Note: the PDK is modified. The flow below ran on ASAP7 with modified .lib files, in which the cells' delays, pin capacitances and power were randomly rescaled. The results are therefore not those of the original ASAP7. The other PDK files (.lef, .gds, wire RC) are unchanged.

===== src/rtl/uart_req_initiator.sv =====
// Sends one 8N1 request byte on txd, then receives one response byte on rxd or reports a timeout.
// Frame out: 10 bit periods; req_ready only in IDLE, so requests wait until the previous exchange ends.
module uart_req_initiator #(
  parameter int CLK_PER_BIT  = 5208,
  parameter int TIMEOUT_BITS = 40
) (
  input  logic       CLK,
  input  logic       RST_X,
  input  logic       req_valid,
  input  logic [7:0] req_data,
  output logic       req_ready,
  output logic       txd,
  input  logic       rxd,
  output logic       resp_valid,
  output logic [7:0] resp_data,
  output logic       resp_error,
  output logic       resp_timeout,
  output logic       busy
);

  localparam int BW = $clog2(CLK_PER_BIT);
  localparam int TW = $clog2(TIMEOUT_BITS * CLK_PER_BIT);
  localparam logic [BW-1:0] BIT_LAST  = BW'(CLK_PER_BIT - 1);
  localparam logic [BW-1:0] HALF_LAST = BW'(CLK_PER_BIT / 2 - 1);
  localparam logic [TW-1:0] TO_LAST   = TW'(TIMEOUT_BITS * CLK_PER_BIT - 1);

  typedef enum logic [2:0] {
    IDLE, TX_START, TX_DATA, TX_STOP, RX_WAIT, RX_START, RX_DATA, RX_STOP
  } state_t;

  state_t        state, state_n;
  logic [BW-1:0] bit_cnt, bit_cnt_n, cnt_step;
  logic [2:0]    bit_idx, bit_idx_n;
  logic [7:0]    shreg, shreg_n;
  logic [TW-1:0] to_cnt, to_cnt_n;
  logic          rxd_q1, rxd_s;
  logic          txd_n, resp_valid_n, resp_error_n, resp_timeout_n;
  logic [7:0]    resp_data_n;
  logic          bit_tick;

  assign bit_tick = (bit_cnt == '0);
  assign cnt_step = bit_tick ? BIT_LAST : bit_cnt - 1'b1;

  always_ff @(posedge CLK or negedge RST_X) begin
    if (!RST_X) begin
      state        <= IDLE;
      bit_cnt      <= '0;
      bit_idx      <= '0;
      shreg        <= '0;
      to_cnt       <= '0;
      rxd_q1       <= 1'b1;
      rxd_s        <= 1'b1;
      txd          <= 1'b1;
      req_ready    <= 1'b1;
      busy         <= 1'b0;
      resp_valid   <= 1'b0;
      resp_data    <= '0;
      resp_error   <= 1'b0;
      resp_timeout <= 1'b0;
    end else begin
      state        <= state_n;
      bit_cnt      <= bit_cnt_n;
      bit_idx      <= bit_idx_n;
      shreg        <= shreg_n;
      to_cnt       <= to_cnt_n;
      rxd_q1       <= rxd;
      rxd_s        <= rxd_q1;
      txd          <= txd_n;
      req_ready    <= (state_n == IDLE);
      busy         <= (state_n != IDLE);
      resp_valid   <= resp_valid_n;
      resp_data    <= resp_data_n;
      resp_error   <= resp_error_n;
      resp_timeout <= resp_timeout_n;
    end
  end

  always_comb begin
    state_n        = state;
    bit_cnt_n      = bit_cnt;
    bit_idx_n      = bit_idx;
    shreg_n        = shreg;
    to_cnt_n       = to_cnt;
    txd_n          = txd;
    resp_valid_n   = 1'b0;
    resp_data_n    = resp_data;
    resp_error_n   = resp_error;
    resp_timeout_n = 1'b0;
    case (state)
      IDLE: begin
        if (req_valid) begin
          shreg_n   = req_data;
          bit_cnt_n = BIT_LAST;
          txd_n     = 1'b0;
          state_n   = TX_START;
        end
      end
      TX_START: begin
        bit_cnt_n = cnt_step;
        if (bit_tick) begin
          txd_n     = shreg[0];
          shreg_n   = {1'b0, shreg[7:1]};
          bit_idx_n = '0;
          state_n   = TX_DATA;
        end
      end
      TX_DATA: begin
        bit_cnt_n = cnt_step;
        if (bit_tick) begin
          bit_idx_n = bit_idx + 3'd1;
          if (bit_idx == 3'd7) begin
            txd_n   = 1'b1;
            state_n = TX_STOP;
          end else begin
            txd_n   = shreg[0];
            shreg_n = {1'b0, shreg[7:1]};
          end
        end
      end
      TX_STOP: begin
        bit_cnt_n = cnt_step;
        if (bit_tick) begin
          to_cnt_n = '0;
          state_n  = RX_WAIT;
        end
      end
      RX_WAIT: begin
        // Saturating; a start bit seen on the expiry cycle still wins
        if (to_cnt != TO_LAST) to_cnt_n = to_cnt + 1'b1;
        if (!rxd_s) begin
          bit_cnt_n = HALF_LAST;
          state_n   = RX_START;
        end else if (to_cnt == TO_LAST) begin
          resp_timeout_n = 1'b1;
          state_n        = IDLE;
        end
      end
      RX_START: begin
        bit_cnt_n = cnt_step;
        if (bit_tick) begin
          bit_idx_n = '0;
          state_n   = rxd_s ? RX_WAIT : RX_DATA;
        end
      end
      RX_DATA: begin
        bit_cnt_n = cnt_step;
        if (bit_tick) begin
          shreg_n   = {rxd_s, shreg[7:1]};
          bit_idx_n = bit_idx + 3'd1;
          if (bit_idx == 3'd7) state_n = RX_STOP;
        end
      end
      RX_STOP: begin
        // Linger one cycle after the pulse so req_ready rises the cycle after resp_valid
        if (resp_valid) begin
          state_n = IDLE;
        end else begin
          bit_cnt_n = cnt_step;
          if (bit_tick) begin
            resp_data_n  = shreg;
            resp_error_n = ~rxd_s;
            resp_valid_n = 1'b1;
          end
        end
      end
      default: state_n = IDLE;
    endcase
  end

endmodule


===== config.mk =====
export PLATFORM = asap7
export DESIGN_NAME = uart_req_initiator
export DESIGN_NICKNAME = d
export VERILOG_FILES = /design/src/rtl/uart_req_initiator.sv
export SDC_FILE = /design/constraint.sdc
export NUM_CORES = 1
export LEC_CHECK = 0
export BC_NLDM_LIB_FILES = /design/modified/asap7sc7p5t_AO_RVT_FF_nldm_211120.lib /design/modified/asap7sc7p5t_INVBUF_RVT_FF_nldm_220122.lib /design/modified/asap7sc7p5t_OA_RVT_FF_nldm_211120.lib /design/modified/asap7sc7p5t_SIMPLE_RVT_FF_nldm_211120.lib /design/modified/asap7sc7p5t_SEQ_RVT_FF_nldm_220123.lib
export BUFFER_PORTS_ARGS = -buffer_cell BUFx4_ASAP7_75t_R
export CORE_AREA = 1.5 1.5 16 16.2
export CORNER = BC
export CTS_CLUSTER_DIAMETER = 15
export DETAILED_ROUTE_END_ITERATION = 7
export DIE_AREA = 0 0 17.5 17.7
export HOLD_SLACK_MARGIN = 15.0
export PLACE_DENSITY = 0.48
export SLEW_MARGIN = 10
export SYNTH_ARGS = -nofsm -noshare
export SYNTH_HDL_FRONTEND = slang
export SYNTH_SLANG_ARGS = --single-unit
export TNS_END_PERCENT = 20

===== constraint.sdc =====
# times in ps, capacitances in fF
create_clock -name CLK -period 550 [get_ports CLK]
set_clock_uncertainty 15 [all_clocks]
set_input_delay 27.5 -clock CLK [delete_from_list [all_inputs] [get_ports CLK]]
set_output_delay 27.5 -clock CLK [all_outputs]
set_load 10 [all_outputs]

===== asap7_excerpts/config.mk =====
# From asap7/config.mk (excerpt)
# A value set with ?= is a default, which the design's own settings replace.
export DONT_USE_CELLS          = *x1p*_ASAP7* *xp*_ASAP7*
export DONT_USE_CELLS          += SDF* ICG*
export IO_PLACER_H             ?= M4
export IO_PLACER_V             ?= M5
export PLACE_DENSITY ?= 0.60
export MIN_ROUTING_LAYER       ?= M2
export MIN_CLK_ROUTING_LAYER   ?= M4
export MAX_ROUTING_LAYER       ?= M7

===== asap7_excerpts/tech.lef =====
# From asap7/lef/asap7_tech_1x_201209.lef (excerpt)
LAYER M2
  TYPE ROUTING ;
  DIRECTION HORIZONTAL ;
  WIDTH 0.018 ;
  PITCH 0.045 0.036 ;
END M2
LAYER M3
  TYPE ROUTING ;
  DIRECTION VERTICAL ;
  PITCH 0.036 ;
  WIDTH 0.018 ;
END M3
LAYER M4
  TYPE ROUTING ;
  DIRECTION HORIZONTAL ;
  PITCH 0.048 ;
  WIDTH 0.024 ;
END M4
LAYER M5
  TYPE ROUTING ;
  DIRECTION VERTICAL ;
  PITCH 0.048 ;
  WIDTH 0.024 ;
END M5
LAYER M6
  TYPE ROUTING ;
  DIRECTION HORIZONTAL ;
  PITCH 0.064 ;
  WIDTH 0.032 ;
END M6
LAYER M7
  TYPE ROUTING ;
  DIRECTION VERTICAL ;
  PITCH 0.064 ;
  WIDTH 0.032 ;
  TYPE ROUTING ;
  DIRECTION VERTICAL ;
END M7
# From asap7/lef/asap7sc7p5t_28_R_1x_220121a.lef (excerpt)
SITE asap7sc7p5t
  CLASS CORE ;
  SIZE 0.054 BY 0.270 ;
END asap7sc7p5t

===== asap7_excerpts/setRC.tcl =====
# From asap7/setRC.tcl (excerpt)
# kohm/um and fF/um, for estimates until the routed wires are extracted.
set_layer_rc -layer M2 -resistance 4.62311E-02 -capacitance 1.84542E-01
set_layer_rc -layer M3 -resistance 3.63251E-02 -capacitance 1.53955E-01
set_layer_rc -layer M4 -resistance 2.03083E-02 -capacitance 1.89434E-01
set_layer_rc -layer M5 -resistance 1.93005E-02 -capacitance 1.71593E-01
set_layer_rc -layer M6 -resistance 1.18619E-02 -capacitance 1.76146E-01
set_layer_rc -layer M7 -resistance 1.25311E-02 -capacitance 1.47030E-01
set_wire_rc -signal -resistance 3.23151E-02 -capacitance 1.73323E-01
set_wire_rc -clock -resistance 5.13971E-02 -capacitance 1.44549E-01

===== asap7_excerpts/modified/cells.lib =====
/* modified .lib (not the original values) */
/* An excerpt, not the whole library; the values are the modified ones that the flow read. Cells:
   for some kinds of gate, the type with the most instances after synthesis of the first run. Some
   cells of the worst setup path after synthesis of the first run are included. Some of that path's
   arcs have their delay table, with only the index points near the path's slews and loads. Where
   several tables fit an arc's edges, the slowest sets its delay; tables that set no delay on this
   path are left out. The other tables are samples, cut to their first index points. Units and
   nominal conditions, the same in each file, are given once. Everything else is left out. */
/* /design/modified/asap7sc7p5t_AO_RVT_FF_nldm_211120.lib (modified) */
library (asap7sc7p5t_AO_RVT_FF_nldm_211120) {
  delay_model : table_lookup;
  capacitive_load_unit (1,ff);
  leakage_power_unit : "1pW";
  time_unit : "1ps";
  voltage_unit : "1V";
  nom_voltage : 0.77;
  lu_table_template (delay_template_7x7_x1) {
    variable_1 : input_net_transition;
    variable_2 : total_output_net_capacitance;
  }
  power_lut_template (power_template_7x7_x1) {
    variable_1 : input_transition_time;
    variable_2 : total_output_net_capacitance;
  }
  cell (AO21x1_ASAP7_75t_R) {
    area : 0.08748;
    leakage_power () {
      value : 77.9143;
    }
    pin (Y) {
      direction : output;
      function : "(A1 * A2) + (B)";
      internal_power () {
        related_pin : "B";
        when : "(!A1 * !A2)";
        rise_power (power_template_7x7_x1) {
          index_1 ("5, 10, 20");
          index_2 ("0.72, 1.44");
          values ( \
            "0.170651, 0.17868", \
            "0.162457, 0.169063", \
            "0.15766, 0.163648" \
          );
        }
      }
    }
    pin (A1) {
      direction : input;
      capacitance : 0.620008;
    }
    pin (A2) {
      direction : input;
      capacitance : 0.634173;
    }
    pin (B) {
      direction : input;
      capacitance : 0.634463;
    }
  }
  cell (AOI21x1_ASAP7_75t_R) {
    area : 0.11664;
    pin (Y) {
      direction : output;
      function : "(!A1 * !B) + (!A2 * !B)";
      timing () {
        related_pin : "B";
        timing_sense : negative_unate;
        timing_type : combinational;
        when : "(A1 * !A2)";
        cell_rise (delay_template_7x7_x1) {
          index_1 ("10, 20");
          index_2 ("0.36, 0.72, 1.44");
          values ( \
            "11.8335, 13.2955, 16.115", \
            "14.8718, 16.8231, 20.3664" \
          );
        }
      }
    }
    pin (A1) {
      direction : input;
      capacitance : 1.23979;
    }
    pin (A2) {
      direction : input;
      capacitance : 1.08977;
    }
    pin (B) {
      direction : input;
      capacitance : 1.24162;
    }
  }
}
/* /design/modified/asap7sc7p5t_INVBUF_RVT_FF_nldm_220122.lib (modified) */
library (asap7sc7p5t_INVBUF_RVT_FF_nldm_211120) {
  lu_table_template (delay_template_7x7_x1) {
    variable_1 : input_net_transition;
    variable_2 : total_output_net_capacitance;
  }
  cell (BUFx2_ASAP7_75t_R) {
    area : 0.0729;
    leakage_power () {
      value : 85.239;
    }
    pin (Y) {
      direction : output;
      function : "A";
    }
    pin (A) {
      direction : input;
      capacitance : 0.455863;
    }
  }
  cell (BUFx6f_ASAP7_75t_R) {
    area : 0.1458;
    pin (Y) {
      direction : output;
      function : "A";
      timing () {
        related_pin : "A";
        timing_sense : positive_unate;
        timing_type : combinational;
        cell_fall (delay_template_7x7_x1) {
          index_1 ("5, 10");
          index_2 ("2.88, 5.76");
          values ( \
            "16.6768, 19.009", \
            "19.1121, 21.4273" \
          );
        }
      }
    }
    pin (A) {
      direction : input;
      capacitance : 1.0532;
    }
  }
  cell (INVx1_ASAP7_75t_R) {
    area : 0.04374;
    leakage_power () {
      value : 30.0069;
    }
    pin (Y) {
      direction : output;
      function : "!A";
      timing () {
        related_pin : "A";
        timing_sense : negative_unate;
        timing_type : combinational;
        cell_rise (delay_template_7x7_x1) {
          index_1 ("5, 10, 20");
          index_2 ("0.72, 1.44");
          values ( \
            "6.8984, 9.52142", \
            "8.86151, 11.755", \
            "11.6397, 15.4832" \
          );
        }
      }
    }
    pin (A) {
      direction : input;
      capacitance : 0.64953;
    }
  }
}
/* /design/modified/asap7sc7p5t_OA_RVT_FF_nldm_211120.lib (modified) */
library (asap7sc7p5t_OA_RVT_FF_nldm_211120) {
  lu_table_template (delay_template_7x7_x1) {
    variable_1 : input_net_transition;
    variable_2 : total_output_net_capacitance;
  }
  cell (OA211x2_ASAP7_75t_R) {
    area : 0.11664;
    pin (Y) {
      direction : output;
      function : "(A1 * B * C) + (A2 * B * C)";
      timing () {
        related_pin : "C";
        timing_sense : positive_unate;
        timing_type : combinational;
        when : "(A1 * A2 * B)";
        cell_fall (delay_template_7x7_x1) {
          index_1 ("5, 10, 20, 40, 80");
          index_2 ("1.44, 2.88");
          values ( \
            "43.1585, 47.7765", \
            "45.5863, 50.2254", \
            "50.8026, 55.4495", \
            "62.0831, 66.7333", \
            "81.257, 86.2046" \
          );
        }
      }
    }
    pin (A1) {
      direction : input;
      capacitance : 0.492461;
    }
    pin (A2) {
      direction : input;
      capacitance : 0.519081;
    }
    pin (B) {
      direction : input;
      capacitance : 0.397685;
    }
    pin (C) {
      direction : input;
      capacitance : 0.407008;
    }
  }
  cell (OA21x2_ASAP7_75t_R) {
    area : 0.10206;
    leakage_power () {
      value : 111.289;
    }
    pin (Y) {
      direction : output;
      function : "(A1 * B) + (A2 * B)";
    }
    pin (A1) {
      direction : input;
      capacitance : 0.562705;
    }
    pin (A2) {
      direction : input;
      capacitance : 0.590126;
    }
    pin (B) {
      direction : input;
      capacitance : 0.579052;
    }
  }
}
/* /design/modified/asap7sc7p5t_SIMPLE_RVT_FF_nldm_211120.lib (modified) */
library (asap7sc7p5t_SIMPLE_RVT_FF_nldm_250407) {
  lu_table_template (delay_template_7x7) {
    variable_1 : input_net_transition;
    variable_2 : total_output_net_capacitance;
  }
  power_lut_template (power_template_7x7) {
    variable_1 : input_transition_time;
    variable_2 : total_output_net_capacitance;
  }
  cell (AND3x1_ASAP7_75t_R) {
    area : 0.08748;
    cell_leakage_power : 47.0721;
    leakage_power () {
      value : 47.0721;
    }
    pin (Y) {
      direction : output;
      function : "(A * B * C)";
      internal_power () {
        related_pin : "C";
        rise_power (power_template_7x7) {
          index_1 ("5, 10, 20");
          index_2 ("0.72, 1.44, 2.88");
          values ( \
            "0.43455, 0.446351, 0.460591", \
            "0.421736, 0.43341, 0.447695", \
            "0.409848, 0.417485, 0.43021" \
          );
        }
      }
    }
    pin (A) {
      direction : input;
      capacitance : 0.627189;
    }
    pin (B) {
      direction : input;
      capacitance : 0.587949;
    }
    pin (C) {
      direction : input;
      capacitance : 0.6196;
    }
  }
  cell (AND5x2_ASAP7_75t_R) {
    area : 0.2916;
    pin (Y) {
      direction : output;
      function : "(A * B * C * D * E)";
      timing () {
        related_pin : "C";
        timing_sense : positive_unate;
        timing_type : combinational;
        cell_fall (delay_template_7x7) {
          index_1 ("20, 40, 80");
          index_2 ("5.76, 11.52");
          values ( \
            "47.5109, 59.0371", \
            "57.3013, 68.8514", \
            "71.4696, 83.2633" \
          );
        }
      }
    }
    pin (A) {
      direction : input;
      capacitance : 1.04316;
    }
    pin (B) {
      direction : input;
      capacitance : 0.997056;
    }
    pin (C) {
      direction : input;
      capacitance : 1.02757;
    }
    pin (D) {
      direction : input;
      capacitance : 0.995606;
    }
    pin (E) {
      direction : input;
      capacitance : 0.984355;
    }
  }
  cell (NAND2x1_ASAP7_75t_R) {
    area : 0.08748;
    cell_leakage_power : 46.7346;
    leakage_power () {
      value : 46.7346;
    }
    pin (Y) {
      direction : output;
      function : "(!A) + (!B)";
      timing () {
        related_pin : "A";
        timing_sense : negative_unate;
        timing_type : combinational;
        cell_rise (delay_template_7x7) {
          index_1 ("5, 10, 20");
          index_2 ("0.72, 1.44");
          values ( \
            "8.37534, 10.5378", \
            "10.1455, 12.3209", \
            "13.2778, 15.8662" \
          );
        }
      }
    }
    pin (A) {
      direction : input;
      capacitance : 0.992662;
    }
    pin (B) {
      direction : input;
      capacitance : 0.994106;
    }
  }
  cell (NOR2x1_ASAP7_75t_R) {
    area : 0.08748;
    cell_leakage_power : 50.9189;
    leakage_power () {
      value : 50.9189;
    }
    pin (Y) {
      direction : output;
      function : "(!A * !B)";
      timing () {
        related_pin : "A";
        timing_sense : negative_unate;
        timing_type : combinational;
        cell_rise (delay_template_7x7) {
          index_1 ("5, 10");
          index_2 ("0.72, 1.44");
          values ( \
            "7.55087, 9.65316", \
            "8.90717, 11.0766" \
          );
        }
      }
    }
    pin (A) {
      direction : input;
      capacitance : 1.14391;
    }
    pin (B) {
      direction : input;
      capacitance : 1.1594;
    }
  }
  cell (OR2x2_ASAP7_75t_R) {
    area : 0.08748;
    pin (Y) {
      direction : output;
      function : "(A) + (B)";
      timing () {
        related_pin : "B";
        timing_sense : positive_unate;
        timing_type : combinational;
        cell_fall (delay_template_7x7) {
          index_1 ("10, 20");
          index_2 ("1.44, 2.88");
          values ( \
            "19.4873, 22.184", \
            "22.8194, 25.5011" \
          );
        }
      }
    }
    pin (A) {
      direction : input;
      capacitance : 0.476519;
    }
    pin (B) {
      direction : input;
      capacitance : 0.474795;
    }
  }
  cell (OR3x1_ASAP7_75t_R) {
    area : 0.08748;
    cell_leakage_power : 70.6225;
    leakage_power () {
      value : 70.6225;
    }
    pin (Y) {
      direction : output;
      function : "(A) + (B) + (C)";
    }
    pin (A) {
      direction : input;
      capacitance : 0.542567;
    }
    pin (B) {
      direction : input;
      capacitance : 0.508945;
    }
    pin (C) {
      direction : input;
      capacitance : 0.536402;
    }
  }
  cell (TIEHIx1_ASAP7_75t_R) {
    area : 0.04374;
    cell_leakage_power : 0.458368;
    leakage_power () {
      value : 0.458368;
    }
    pin (H) {
      direction : output;
      function : "1";
    }
  }
  cell (XOR2x2_ASAP7_75t_R) {
    area : 0.16038;
    cell_leakage_power : 164.029;
    leakage_power () {
      value : 164.029;
    }
    pin (Y) {
      direction : output;
      function : "(A * !B) + (!A * B)";
      timing () {
        related_pin : "A";
        timing_sense : non_unate;
        timing_type : combinational;
        cell_rise (delay_template_7x7) {
          index_1 ("5, 10");
          index_2 ("1.44, 2.88");
          values ( \
            "35.9105, 39.9295", \
            "38.1916, 42.217" \
          );
        }
      }
    }
    pin (A) {
      direction : input;
      capacitance : 0.806619;
    }
    pin (B) {
      direction : input;
      capacitance : 0.876209;
    }
  }
}
/* /design/modified/asap7sc7p5t_SEQ_RVT_FF_nldm_220123.lib (modified) */
library (asap7sc7p5t_SEQ_RVT_FF_nldm_220123) {
  lu_table_template (delay_template_7x7) {
    variable_1 : input_net_transition;
    variable_2 : total_output_net_capacitance;
  }
  power_lut_template (passive_power_template_7x1) {
    variable_1 : input_transition_time;
  }
  cell (DFFASRHQNx1_ASAP7_75t_R) {
    area : 0.37908;
    leakage_power () {
      value : 99.1489;
    }
    pin (QN) {
      direction : output;
      function : "IQN";
      timing () {
        related_pin : "CLK";
        timing_sense : non_unate;
        timing_type : rising_edge;
        cell_fall (delay_template_7x7) {
          index_1 ("5, 10");
          index_2 ("1.44, 2.88, 5.76");
          values ( \
            "53.7861, 62.1863, 74.9986", \
            "55.8306, 64.2317, 77.0401" \
          );
        }
      }
    }
    pin (CLK) {
      direction : input;
      capacitance : 0.513215;
      internal_power () {
        when : "(!D * !RESETN * !SETN * !QN)";
        rise_power (passive_power_template_7x1) {
          index_1 ("5, 10");
          values ( \
            "0.377985, 0.372516" \
          );
        }
      }
    }
    pin (D) {
      direction : input;
      capacitance : 0.635898;
    }
    pin (RESETN) {
      direction : input;
      capacitance : 0.818967;
    }
    pin (SETN) {
      direction : input;
      capacitance : 1.18775;
    }
    ff (IQN,IQNN) {
      clear : "!SETN";
      clocked_on : "CLK";
      next_state : "!D";
      preset : "!RESETN";
    }
  }
}

The following results are with the modified .lib, not the original.
Word-level counts from Yosys, hierarchy flattened

Index checks and enable logic that the tools add are counted.

Register bits after elaboration: 61
Latch bits: 0
RAM bits: 0
Memory bits (read-only): 0
Bits of input ports: 12
Output and inout bits: 14
Word-level logic and storage cells: 98
Memories: 0

$add $sub $neg: 3
Multipliers: 0
Div/mod/pow operators: 0
Order comparisons: 0
Equal/unequal tests: 21
Shift operators: 0
Mux-type cells: 41
Bitwise logic cells: 2
Reductions and logical operators: 17

Operators with widths:

| kind                                                | number |
|---|---|
| two-way mux 13 bit                                  | 4 |
| case mux 13 bit (4 select lines)                    | 1 |
| two-way mux 8 bit                                   | 5 |
| two-way mux 3 bit                                   | 13 |
| two-way mux 18 bit                                  | 2 |
| case mux 18 bit (2 select lines)                    | 1 |
| case mux 8 bit (4 select lines)                     | 1 |
| case mux 3 bit (8 select lines)                     | 1 |
| adder 18 x 1 -> 18 bit (second input constant)      | 1 |
| == test 18 bit (second input constant)              | 1 |
| != test 18 bit (second input constant)              | 1 |
| != test 2 bit (second input constant)               | 9 |
| == test 3 bit (second input constant)               | 5 |
| zero test 13 bit                                    | 1 |
| subtractor 13 x 1 -> 13 bit (second input constant) | 1 |
| AND reduction 3 bit                                 | 4 |
| two-way mux 1 bit                                   | 10 |
| == test 3 x 2 -> 1 bit (second input constant)      | 2 |
| zero test 3 bit                                     | 2 |
| case mux 3 bit (2 select lines)                     | 1 |
| AND reduction 6 bit                                 | 1 |
| nonzero test 3 bit                                  | 2 |
| OR reduction 5 bit                                  | 1 |
| != test 2 x 1 -> 1 bit (second input constant)      | 2 |
| 9 further kinds                                     | 12 |

Logic depth before layout (Yosys ltp)

Gate-level depths: netlist of the first run.

Word-level depth: 5
Mapped depth: 9
Depth with buffers taken out: 6

Worst setup path after synthesis of the first run

Ideal clock, no wire load.

Kind: reg2reg
Start point: register bit_cnt[5]
End point: register shreg[0]
Library setup time: 21.7 ps
Data arrival time: 323.4 ps
Data required time: 513.3 ps
Path slack: 189.9 ps
Stages on the path, launching flop included: 8
Path buffers: 1
Clock period less this slack: 360.1 ps
Path through: DFFASRHQNx1 > AND5x2 > AND5x2 > OA211x2 > OR2x2 > BUFx6f > OA211x2 > AOI21x1

Word-level cells in the longest chain between the ends: 3
Elaborated cells between the ends (all ways): 5
Those cells by class: 3 x eq/ne; 2 x reduce/logical

Ends and longest elaborated chain:

| what                                   | line | text |
|---|---|---|
| from (decl)                            | 32   | `logic [BW-1:0] bit_cnt, bit_cnt_n, cnt_step;` |
| from (signal assigned)                 | 62   | `bit_cnt <= bit_cnt_n;` |
| zero test 13 bit *                     | 41   | `assign bit_tick = (bit_cnt == '0);` |
| != test 2 bit (no source line)         | --   |  |
| AND reduction 6 bit (no source line) * | --   |  |
| to (signal assigned)                   | 64   | `shreg <= shreg_n;` |
| to (decl)                              | 34   | `logic [7:0] shreg, shreg_n;` |

Every way passes the cells marked *; elsewhere a longest branch is shown, timed or not.
A chain may end at the register's enable or synchronous reset.

Worst setup path in the final report of the first run

Start point: register state[0]
End point: register bit_cnt[10]

Word-level cells in the longest chain between the ends: 3
Elaborated cells between the ends (all ways): 14
Those cells by class: 10 x eq/ne; 1 x mux; 3 x reduce/logical

Ends and longest elaborated chain:

| what                                                                    | line | text |
|---|---|---|
| from (decl)                                                             | 31   | `state_t state, state_n;` |
| from (signal assigned)                                                  | 61   | `state <= state_n;` |
| == test 3 bit (tied with other cells)                                   | 89   | `case (state)` |
| OR reduction 5 bit (no source line) or != test 2 bit (tied branches)    | --   |  |
| case mux 13 bit (4 select lines) or AND reduction 3 bit (tied branches) | --   |  |

Several ways; a longest one is shown, not always the timed one.

Use of the excerpt's cells after synthesis of the first run

Instances and area:

| cell type                     | number | total area (µm²) |
|---|---|---|
| DFFASRHQNx1                   | 61     | 23.124 |
| AO21x1                        | 36     | 3.149 |
| INVx1                         | 36     | 1.575 |
| AND3x1                        | 25     | 2.187 |
| AOI21x1                       | 21     | 2.449 |
| NAND2x1                       | 21     | 1.837 |
| BUFx2                         | 18     | 1.312 |
| OA21x2                        | 16     | 1.633 |
| NOR2x1                        | 14     | 1.225 |
| OA211x2                       | 11     | 1.283 |
| OR3x1                         | 11     | 0.962 |
| OR2x2                         | 7      | 0.612 |
| XOR2x2                        | 4      | 0.642 |
| AND5x2                        | 2      | 0.583 |
| BUFx6f                        | 2      | 0.292 |
| TIEHIx1                       | 1      | 0.044 |
| types not in the excerpt (18) | 72     | 8.325 |
| all cells                     | 358    | 51.234 |

Cell delays on the worst setup path before layout of the first run

Ideal clock, no wire load.

Kind: reg2reg
Clock arrival at the launching flip-flop: 0.0 ps

Arc by arc:

| cell type   | pins      | edge in and out | slew at the input (ps) | fanout | output load (fF) | arc delay (ps) |
|---|---|---|---|---|---|---|
| DFFASRHQNx1 | CLK to QN | rise to fall    | 0.0                    | 4      | 3.96             | 64.9 |
| AND5x2      | C to Y    | fall to fall    | 42.5                   | 7      | 4.85             | 56.4 |
| AND5x2      | C to Y    | fall to fall    | 27.1                   | 5      | 3.88             | 47.2 |
| OA211x2     | C to Y    | fall to fall    | 23.2                   | 2      | 1.63             | 53.2 |
| OR2x2       | B to Y    | fall to fall    | 18.7                   | 1      | 1.05             | 21.7 |
| BUFx6f      | A to Y    | fall to fall    | 7.9                    | 9      | 4.57             | 19.5 |
| OA211x2     | C to Y    | fall to fall    | 10.4                   | 1      | 1.24             | 45.2 |
| AOI21x1     | B to Y    | fall to rise    | 17.1                   | 1      | 0.64             | 15.4 |

Data arrival time: 323.4 ps
Data required time: 513.3 ps
Path slack: 189.9 ps

The following results are with the modified .lib, not the original.
==> results of run 1 <==
cell usage in the layout, fill, tap and decap left out, drive strengths merged, types with 3 or more instances in the layout:
cell | netlist | final
OA211 | 11 | 11
AND5 | 3 | 3
INV | 36 | 39
NOR2 | 14 | 14
OR2 | 7 | 7
OR3 | 11 | 11
TIEHI | 1 | 61
BUF | 22 | 63
NAND2 | 21 | 21
AND2 | 18 | 18
OA21 | 16 | 16
OR5 | 4 | 4
AO21 | 36 | 36
OAI21 | 12 | 12
XOR2 | 4 | 4
AOI22 | 4 | 4
AOI21 | 21 | 21
AND3 | 27 | 27
OR4 | 8 | 8
AND4 | 7 | 7
XNOR2 | 3 | 3
DFFASRHQN | 61 | 61
routing by layer:
metal / wire length (µm) / GRT usage
M7: 0 / 0
M3: 468 / 0.0746
M5: 21 / 0.0130
M2: 465 / 0.101
M6: 0 / 0
M4: 56 / 0.0137
cell type report:
type | instances | share of cell area
multi-input combinational | 238 | 0.400
sequential | 61 | 0.374
clock buffer | 13 | 0.0300
inverter | 36 | 0.0255
tap | 108 | 0.0510
tie | 61 | 0.0432
clock inverter | 3 | 0.00425
timing repair buffer | 50 | 0.0720
sequential cells by signal (all words and copies together) (netlist names):
| signal | flops |
|---|---|
| shreg | 8 |
| bit_idx | 3 |
| resp_data | 8 |
| resp_timeout | 1 |
| bit_cnt | 13 |
| req_ready | 1 |
| busy | 1 |
| rxd_s | 1 |
| to_cnt | 18 |
| state | 3 |
| resp_valid | 1 |
| resp_error | 1 |
| rxd_q1 | 1 |
| txd | 1 |
power breakdown:
part	total, mW	internal (mW)	switching (mW)	leakage [nW]
registers	0.121	0.121	0.000356	3.48
clock network	0.212	0.145	0.0668	1.75
logic	0.0189	0.00968	0.00920	22.4
logic make-up after synthesis:
kind of cell | count (synthesis) | synth area share
flip-flops | 61 | 0.451
AO/OA/AOI/OAI | 107 | 0.227
buffers and inverters | 58 | 0.0655
AND/OR/NAND/NOR | 124 | 0.233
XOR/XNOR | 7 | 0.0222
other | 1 | 0.000854
worst paths after layout:
path	slack, ps	endpoint
max	112	bit_cnt[10]
min	21	rxd_q1
max reg2reg	112	bit_cnt[10]
min reg2reg	29	rxd_s
max in group asynchronous	427	txd
min in group asynchronous	33	req_ready
critical path: cells and delay by family, from the launching register on:
kind,cells,cell delay (ps)
DFF,1,105
AOI/OAI and AO/OA,4,180
and+or+nand+nor,2,118
metrics by stage:
stage	power (mW)	worst slack [ps]
floorplan	0.130	190
global placement	0.138	124
detailed placement	0.138	121
CTS	0.356	115
global route	0.365	103
finish	0.353	112
timing repair:
action                    CTS  global route
hold buffers               24             1
hold endpoints to repair   70             1
setup buffers               0             0
==> out/metrics.yaml, run 1 <==
route:
  wl_mm: 1.01
  wl_per_cell_um: 1.77
  dr.pass1.iters: 4
  vias_per_cell: 6.27
  remaining_drc_errors: 0
  drt-initial-drc-count: 61
  routed-via-count: 3572
  ant_nets: 0
sta:
  fin_setup_tns_ps: 0
  tightestPinTransition_ps: 143
  slew_headroom: 0.554
  period_share: 0.797
  setup_viol: 0
  fmax_ghz: 2.28
  slew_viol_final: 0
  grt_setup_unrepaired: "false"
  hold_violations: 0
  post-route-min-period_ps: 438
  hold_ws_ps: 20.9
synth:
  ys.flop_type: "DFFASRHQNx1"
  yosysTopAreaCell: "DFFASRHQNx1"
  synth_area_leaders: "DFFASRHQNx1 (45%), AO21x1 (6.1%), AOI21x1 (4.8%)"
  synth-seq-area-share: 0.451
  synthTopCellsByCount: "DFFASRHQNx1 (61), AO21x1 (36), INVx1 (36)"
  synthMostInstantiatedCell: "DFFASRHQNx1"
  synthesis.instances: 358
  ys_warn_count: 1
  syn_area_um2: 51.2
  synth-async-reset-ratio: 1.00
  synth_area_per_cell_um2: 0.143
  ys_seq_elements: 61
  synth_top_area_share: 0.451
  ys_types: 34
cells_and_area:
  drive_gt1_frac: 0.279
  nFillCells: 959
  area_delta_synth_final_pct: 20.6
  post-route-util: 0.293
  final_nets: 469
  seq_area_um2: 23.1
  antenna_cells: 0
  multi_input_area_um2: 24.7
  final_cells: 570
  finalInstanceArea_um2: 61.8
critical_path:
  rr_startpoint: "state[0]"
  reg2regPathDepth: 6
  cp_max_fo: 16
  critPathMaxStageDelay_ps: 105
  crit_path_start_kind: "flop"
  crit_chain: "AND2x2, AO32x1, AOI21x1, AND3x1, AO21x1, AO21x1"
  critPathSlowestCell: "DFFASRHQNx1"
  endpoint_kind: "flop"
  cp_common_cell: "AO21x1"
  crit_arrival_ps: 473
  startpoint: "state[0]"
  path_class: "flop to flop"
  required_ps: 585
placed_design:
  dp_hpwl_um: 700
  gp_congestion: 0.521
  dp_cells: 529
  io_buffers: 25
  post_dp_cell_area_um2: 57.8
clocking:
  cts_tree: "built"
  clk_pin_slew_ps: 23
  cts_root_buffer: "BUFx4"
  clkSinkCount: 61
  htreeDepth: 3
  clk_path_buf_depth: 2
  numCtsBuffers: 9
  insertion_delay_ps: 67
min_path:
  hold_path_depth: 5
  min_from: "rxd"
  hold_path_class: "primary input to flop"
grt:
  grt_max_degree: 59
  grt.overflow.total: 0
  grt_use_total: 0.0410
  grt_pass1_vias: 3346
  grt_pass1_wl_mm: 1.65
die:
  rows: 54
  dieArea_um2: 310
  core_um2: 211
  io_pins: 26
  die_w_um: 17.5
  die_y_um: 17.7
  start_util: 0.243
flow_run:
  drv_cap: 0
power:
  power.static_leakage_nw: 27.6
  ir_drop_uv: 1540
  p_per_area_nw_per_um2: 5710
outcome:
  status: "complete, no violations"
No activity file was read; power rests on OpenSTA's default activity.
==> inputs of run 2 (changes only) <==
==> constraint.sdc (replaced) <==
# times in ps, capacitances in fF
create_clock -name CLK -period 420 [get_ports CLK]
set_clock_uncertainty 15 [all_clocks]
set_input_delay 21 -clock CLK [delete_from_list [all_inputs] [get_ports CLK]]
set_output_delay 21 -clock CLK [all_outputs]
set_load 10 [all_outputs]
The following results are with the modified .lib, not the original.
==> out/metrics.yaml, run 2 (synthesis gave the netlist of run 1 again) <==
outcome:
  status: "complete, no violations"
cells_and_area:
  largest_reg_flops: 18  # unchanged
  drive_gt1_frac: 0.293  # +0.0138
  nFillCells: 950  # -0.94%
  final_nets: 479  # +2.1%
  final_cells: 579  # +1.6%
  largest_register: "to_cnt"
  mostFrequentLayoutCells: "DFFASRHQNx1 (61), TIEHIx1 (61), INVx1 (36), AO21x1 (36), BUFx4 (34)"
  antenna_cells: 0  # unchanged
  largestRegisters: "to_cnt (18), bit_cnt (13)"
  area_delta_synth_final_pct: 22.2
clocking:
  clk_path_buf_depth: 2  # unchanged
  cts_setup_buffers: 0  # unchanged
  insertion_delay_ps: 66  # about the same
  htreeDepth: 3  # unchanged
  cts_root_buffer: "BUFx4"
  numCtsBuffers: 9  # unchanged
  cts_tree: "built"
  clkSinkCount: 61  # unchanged
  clk_pin_slew_ps: 23  # about the same
route:
  routed-via-count: 3693  # +3.4%
  remaining_drc_errors: 0  # unchanged
  ant_nets: 0  # unchanged
  wl_m2_um: 488  # +4.9%
  wl_m4_um: 61  # +8.9%
  wl_per_cell_um: 1.81  # +2.1%
  wl_mm: 1.05  # +3.8%
  dr.pass1.iters: 3  # -1
  vias_per_cell: 6.38  # +1.8%
  wl_m3_um: 483  # +3.2%
  drt-initial-drc-count: 75  # +23%
sta:
  fmax_ghz: 2.51  # +10%
  grt_setup_unrepaired: "false"
  post-route-min-period_ps: 398  # -39.7 ps
  hold_violations: 0  # unchanged
  slew_headroom: 0.544  # -0.0105
  setup_viol: 0  # unchanged
  fin_ws_ps: 21.6  # -90.3 ps
  slew_viol_final: 0  # unchanged
  fin_setup_tns_ps: 0  # unchanged
  tightestPinTransition_ps: 146  # +3.34 ps
  period_share: 0.949  # +0.152
flow_run:
  drv_cap: 0  # unchanged
power:
  ir_drop_uv: 2440  # +58%
  p_clk_frac: 0.606  # +0.004
  p_int_uw: 372  # +35%
  p_per_area_nw_per_um2: 7470  # +31%
  switching_power_uw: 96.2  # +26%
  p_comb_frac: 0.053  # about the same
  power.static_leakage_nw: 28.8  # +4.3%
  seq_power_share: 0.340  # -0.004
  swShare: 0.206  # -0.0109
grt:
  grt_pass1_wl_mm: 1.70  # +2.9%
  grt_use_total: 0.0419  # +0.000863
  grt_max_degree: 60  # +1.7%
  grt.overflow.total: 0  # unchanged
  grt_pass1_vias: 3350  # +0.12%
die:
  dieArea_um2: 310  # unchanged
  die_w_um: 17.5  # unchanged
  start_util: 0.243  # unchanged
  core_um2: 211  # unchanged
  io_pins: 26  # unchanged
  rows: 54  # unchanged
  die_y_um: 17.7  # unchanged
critical_path:
  path_class: "flop to flop"
  crit_path_start_kind: "flop"
  r2r_end: "to_cnt[17]"
  reg2regPathDepth: 7  # +1
  rr_startpoint: "bit_cnt[5]"
  startpoint: "bit_cnt[5]"
  required_ps: 456  # -129 ps
  endpoint_kind: "flop"
  crit_arrival_ps: 434  # -39 ps
  reg2reg_setup_slack_ps: 22  # -90 ps
  cp_max_fo: 17  # +1
min_path:
  min_from: "req_data[3]"
  hold_path_depth: 6  # +1
  whs_endpoint: "shreg[3]"
  hold_path_class: "primary input to flop"
placed_design:
  gp_congestion: 0.532  # +2.1%
  dp_cells: 538  # +1.7%
  place_ws_ps: 26.8  # -93.8 ps
  dp_hpwl_um: 724  # +3.5%
  io_buffers: 25  # unchanged
==> run 2: cell count changes in the layout (fill, tap and decap cells not counted), sizes merged <==
cell	delta
BUF	+11
INV	-2
==> run 2: layout make-up <==
cell class              instances  area (µm²)  area share
tie cells                      61        2.67      0.0426
repair buffers                 60        5.31      0.0847
well taps                     108        3.15      0.0503
clock inverters                 1      0.0875     0.00140
clock buffers                  14        2.00      0.0319
inverters                      36        1.57      0.0251
multi-input cells             238        24.7       0.395
flip-flops and latches         61        23.1       0.369
==> run 2: repair_timing <==
action	4_1_cts	5_1_grt
endpoints found under the hold margin	71	0
hold buffers	26	0
setup endpoints to repair	0	0
==> run 2: per-stage QoR <==
step           utilization  hold WS [ps]  total power [mW]  area, µm²
4_1_cts              0.297          23.4             0.472       62.6
5_1_grt              0.297          22.7             0.481       62.6
3_5_place_dp         0.278          16.5             0.181       58.6
3_3_place_gp         0.278          16.5             0.181       58.6
2_1_floorplan            -         -28.3             0.170       53.9
6_report             0.297          26.3             0.468       62.6
==> run 2: power by group through the flow <==
stage                     Clock, mW  Sequential, mW  Combinational, mW
after floorplan                   0           0.164            0.00633
after global placement            0           0.165             0.0166
after detailed placement          0           0.165             0.0166
after CTS                     0.287           0.159             0.0251
after global routing          0.296           0.159             0.0264
final                         0.284           0.159             0.0250
==> run 2: routing by layer <==
metal / global-route usage / share of wire
M2: 0.106 / 0.47
M3: 0.0773 / 0.46
M4: 0.0110 / 0.058
M5: 0.0119 / 0.014
M6: 0 / 0
M7: 0 / 0
==> run 2: critical path: stages (launching register included) <==
cell	delay (ps)
DFFASRHQNx1	75
AND5x2	59
AND5x2	51
NAND3x1	52
BUFx3	43
AO21x1	27
XNOR2x1	26
AND2x2	29
==> run 2: worst max path at each step <==
stage,endpoint,slack [ps],cells after the start
finish,to_cnt[17],22,7
global route,to_cnt[17],10,7
CTS,to_cnt[17],22,7
detailed placement,to_cnt[17],27,7
global placement,to_cnt[17],31,7
floorplan,shreg[0],60,7
==> inputs of run 3 (changes only) <==
--- a/config.mk
+++ b/config.mk
@@ -6,14 +6,14 @@
 export NUM_CORES = 1
 export LEC_CHECK = 0
 export BC_NLDM_LIB_FILES = /design/modified/asap7sc7p5t_AO_RVT_FF_nldm_211120.lib /design/modified/asap7sc7p5t_INVBUF_RVT_FF_nldm_220122.lib /design/modified/asap7sc7p5t_OA_RVT_FF_nldm_211120.lib /design/modified/asap7sc7p5t_SIMPLE_RVT_FF_nldm_211120.lib /design/modified/asap7sc7p5t_SEQ_RVT_FF_nldm_220123.lib
-export BUFFER_PORTS_ARGS = -buffer_cell BUFx4_ASAP7_75t_R
-export CORE_AREA = 1.5 1.5 16 16.2
+export BUFFER_PORTS_ARGS = -buffer_cell BUFx2_ASAP7_75t_R
+export CORE_AREA = 1.5 1.5 11.8 12
 export CORNER = BC
 export CTS_CLUSTER_DIAMETER = 15
 export DETAILED_ROUTE_END_ITERATION = 7
-export DIE_AREA = 0 0 17.5 17.7
+export DIE_AREA = 0 0 13.3 13.5
 export HOLD_SLACK_MARGIN = 15.0
-export PLACE_DENSITY = 0.48
+export PLACE_DENSITY = 0.75
 export SLEW_MARGIN = 10
 export SYNTH_ARGS = -nofsm -noshare
 export SYNTH_HDL_FRONTEND = slang
The following results are with the modified .lib, not the original.
==> out/metrics.yaml, run 3 (synthesis gave the netlist of run 1 again) <==
outcome:
  status: "complete, no violations"
route:
  remaining_drc_errors: 0  # unchanged
  vias_per_cell: 6.54  # +2.5%
  wl_um: 945  # -9.9%
  wl_m3_um: 472  # -2.3%
  wl_m4_um: 71  # +16%
  dr.pass1.iters: 3  # unchanged
  drt-initial-drc-count: 182  # +140%
  ant_nets: 0  # unchanged
  routed-via-count: 3603  # -2.4%
  wl_per_cell_um: 1.72  # -5.3%
  wl_m2_um: 381  # -22%
clocking:
  htreeDepth: 3  # unchanged
  clk_path_buf_depth: 2  # unchanged
  clkSinkCount: 61  # unchanged
  cts.repair.resized: 0
  clk_pin_slew_ps: 35  # +12 ps
  cts_tree: "built"
  cts_root_buffer: "BUFx2"
  numCtsBuffers: 9  # unchanged
  insertion_delay_ps: 64  # -2 ps
cells_and_area:
  nFillCells: 538  # -43%
  area_delta_synth_final_pct: 18.1
  finalInstanceArea_um2: 60.5  # -3.4%
  mostFrequentLayoutCells: "BUFx2 (65), DFFASRHQNx1 (61), TIEHIx1 (61)"
  antenna_cells: 0  # unchanged
  mostFrequentLayoutCell: "BUFx2"
  largest_reg_flops: 18  # unchanged
  final_nets: 482  # +0.63%
  final_cells: 551  # -4.8%
  drive_gt1_frac: 0.299  # +0.00595
  seq_area_um2: 23.1  # unchanged
  multi_input_area_um2: 24.7  # unchanged
  largestRegisters: "to_cnt (18), bit_cnt (13)"
  largest_register: "to_cnt"
  post-route-util: 0.575  # +0.278
critical_path:
  path_class: "flop to flop"
  cp.depth: 6  # -1
  cp_max_fo: 12  # -5
  crit_arrival_ps: 433  # about the same
  critical_path_buf_inv_count: 0  # -1
  required_ps: 451  # -4 ps
  crit_path_start_kind: "flop"
  crit_family: "compound AO/OA/AOI/OAI gates"
  cp_common_cell: "AO21x1"
  reg2regPathDepth: 6  # -1
  critPathMaxStageDelay_ps: 96  # +21 ps
  critPathSlowestCell: "DFFASRHQNx1"
  crit_chain: "NOR2x1, AO32x1, AOI21x1, AND3x1, AO21x1, AO21x1"
  endpoint_kind: "flop"
grt:
  grt.m4_usage: 0.0166  # +0.00557
  grt.overflow.total: 0  # unchanged
  grt_pass1_wl_mm: 1.58  # -7.3%
  grt_use_total: 0.0660  # +0.0241
  busiest_layer: "M2"
  grt_use_m3: 0.131  # +0.0535
  m2_usage: 0.154  # +0.0485
  grt_pass1_vias: 3286  # -1.9%
  grt_max_degree: 37  # -38%
placed_design:
  io_buffers: 25  # unchanged
  gp_congestion: 0.520  # -2.2%
  place_ws_ps: 28.9  # +2.10 ps
  dp_cells: 504  # -6.3%
  dp_hpwl_um: 669  # -7.7%
  post_dp_cell_area_um2: 56.7  # -3.1%
sta:
  post-route-min-period_ps: 402  # +3.53 ps
  period_share: 0.957  # +0.00840
  setup_viol: 0  # unchanged
  fin_setup_tns_ps: 0  # unchanged
  hold_ws_ps: 18.0  # -8.28 ps
  fmax_ghz: 2.49  # -0.88%
  grt_setup_unrepaired: "false"
  slew_viol_final: 0  # unchanged
  slew_headroom: 0.608  # +0.0642
  hold_violations: 0  # unchanged
  tightestPinTransition_ps: 126  # -20.6 ps
  fin_ws_ps: 18.0  # -3.53 ps
power:
  totalPowerFinal_uw: 381  # -19%
  ir_drop_uv: 3530  # +45%
  p_per_area_nw_per_um2: 6290  # -16%
  power.static_leakage_nw: 27.1  # -6.0%
min_path:
  hold_path_class: "primary input to async pin"
flow_run:
  drv_cap: 0  # unchanged
die:
  rows: 38  # -30%
  start_util: 0.487  # +0.244
  dieArea_um2: 180  # -42%
  core_um2: 105  # -50%
  die_y_um: 13.5  # -24%
  die_w_um: 13.3  # -24%
  io_pins: 26  # unchanged
==> run 3: cell types whose count changed in the layout (fill, tap and decap cells not counted), sizes merged <==
cell	change
INV	+2
BUF	+2
==> run 3: worst paths after layout <==
check                                  from            to  slack [ps]
worst max-delay path               state[0]   bit_cnt[10]          18
worst min-delay path                  RST_X  resp_data[0]          18
worst max register to register     state[0]   bit_cnt[10]          18
worst min register to register       rxd_q1         rxd_s          28
max in group asynchronous             RST_X         rxd_s         293
min in group CLK                req_data[6]      shreg[6]          21
==> run 3: final cells by class <==
cell class	count	area share
tie cells	61	0.0441
well taps	76	0.0366
repair buffers	63	0.0776
flip-flops and latches	61	0.382
clock buffers	13	0.0215
inverters	36	0.0260
clock inverters	3	0.00337
multi-input cells	238	0.409
==> run 3: worst min-delay path, delay by kind of cell <==
kind / cells / cell delay [ps]
buffers and inverters: 5 / 119
==> run 3: routing by layer <==
| metal | share of wire | up-vias |
|---|---|---|
| M7 | 0 | - |
| M6 | 0 | 0 |
| M5 | 0.020 | 0 |
| M3 | 0.50 | 174 |
| M2 | 0.40 | 2003 |
| M1 | - | 1404 |
| M4 | 0.075 | 22 |
==> run 3: report_power, final <==
| part | internal (mW) | total [mW] | switching [mW] |
|---|---|---|---|
| Sequential | 0.159 | 0.159 | 0.000452 |
| Combinational | 0.0116 | 0.0238 | 0.0122 |
| Clock | 0.117 | 0.198 | 0.0803 |
==> run 3: what timing repair did <==
item,in CTS,in global routing
setup endpoints to repair,0,0
endpoints found under the hold margin,36,6
setup buffers,0,0
hold buffers,25,6
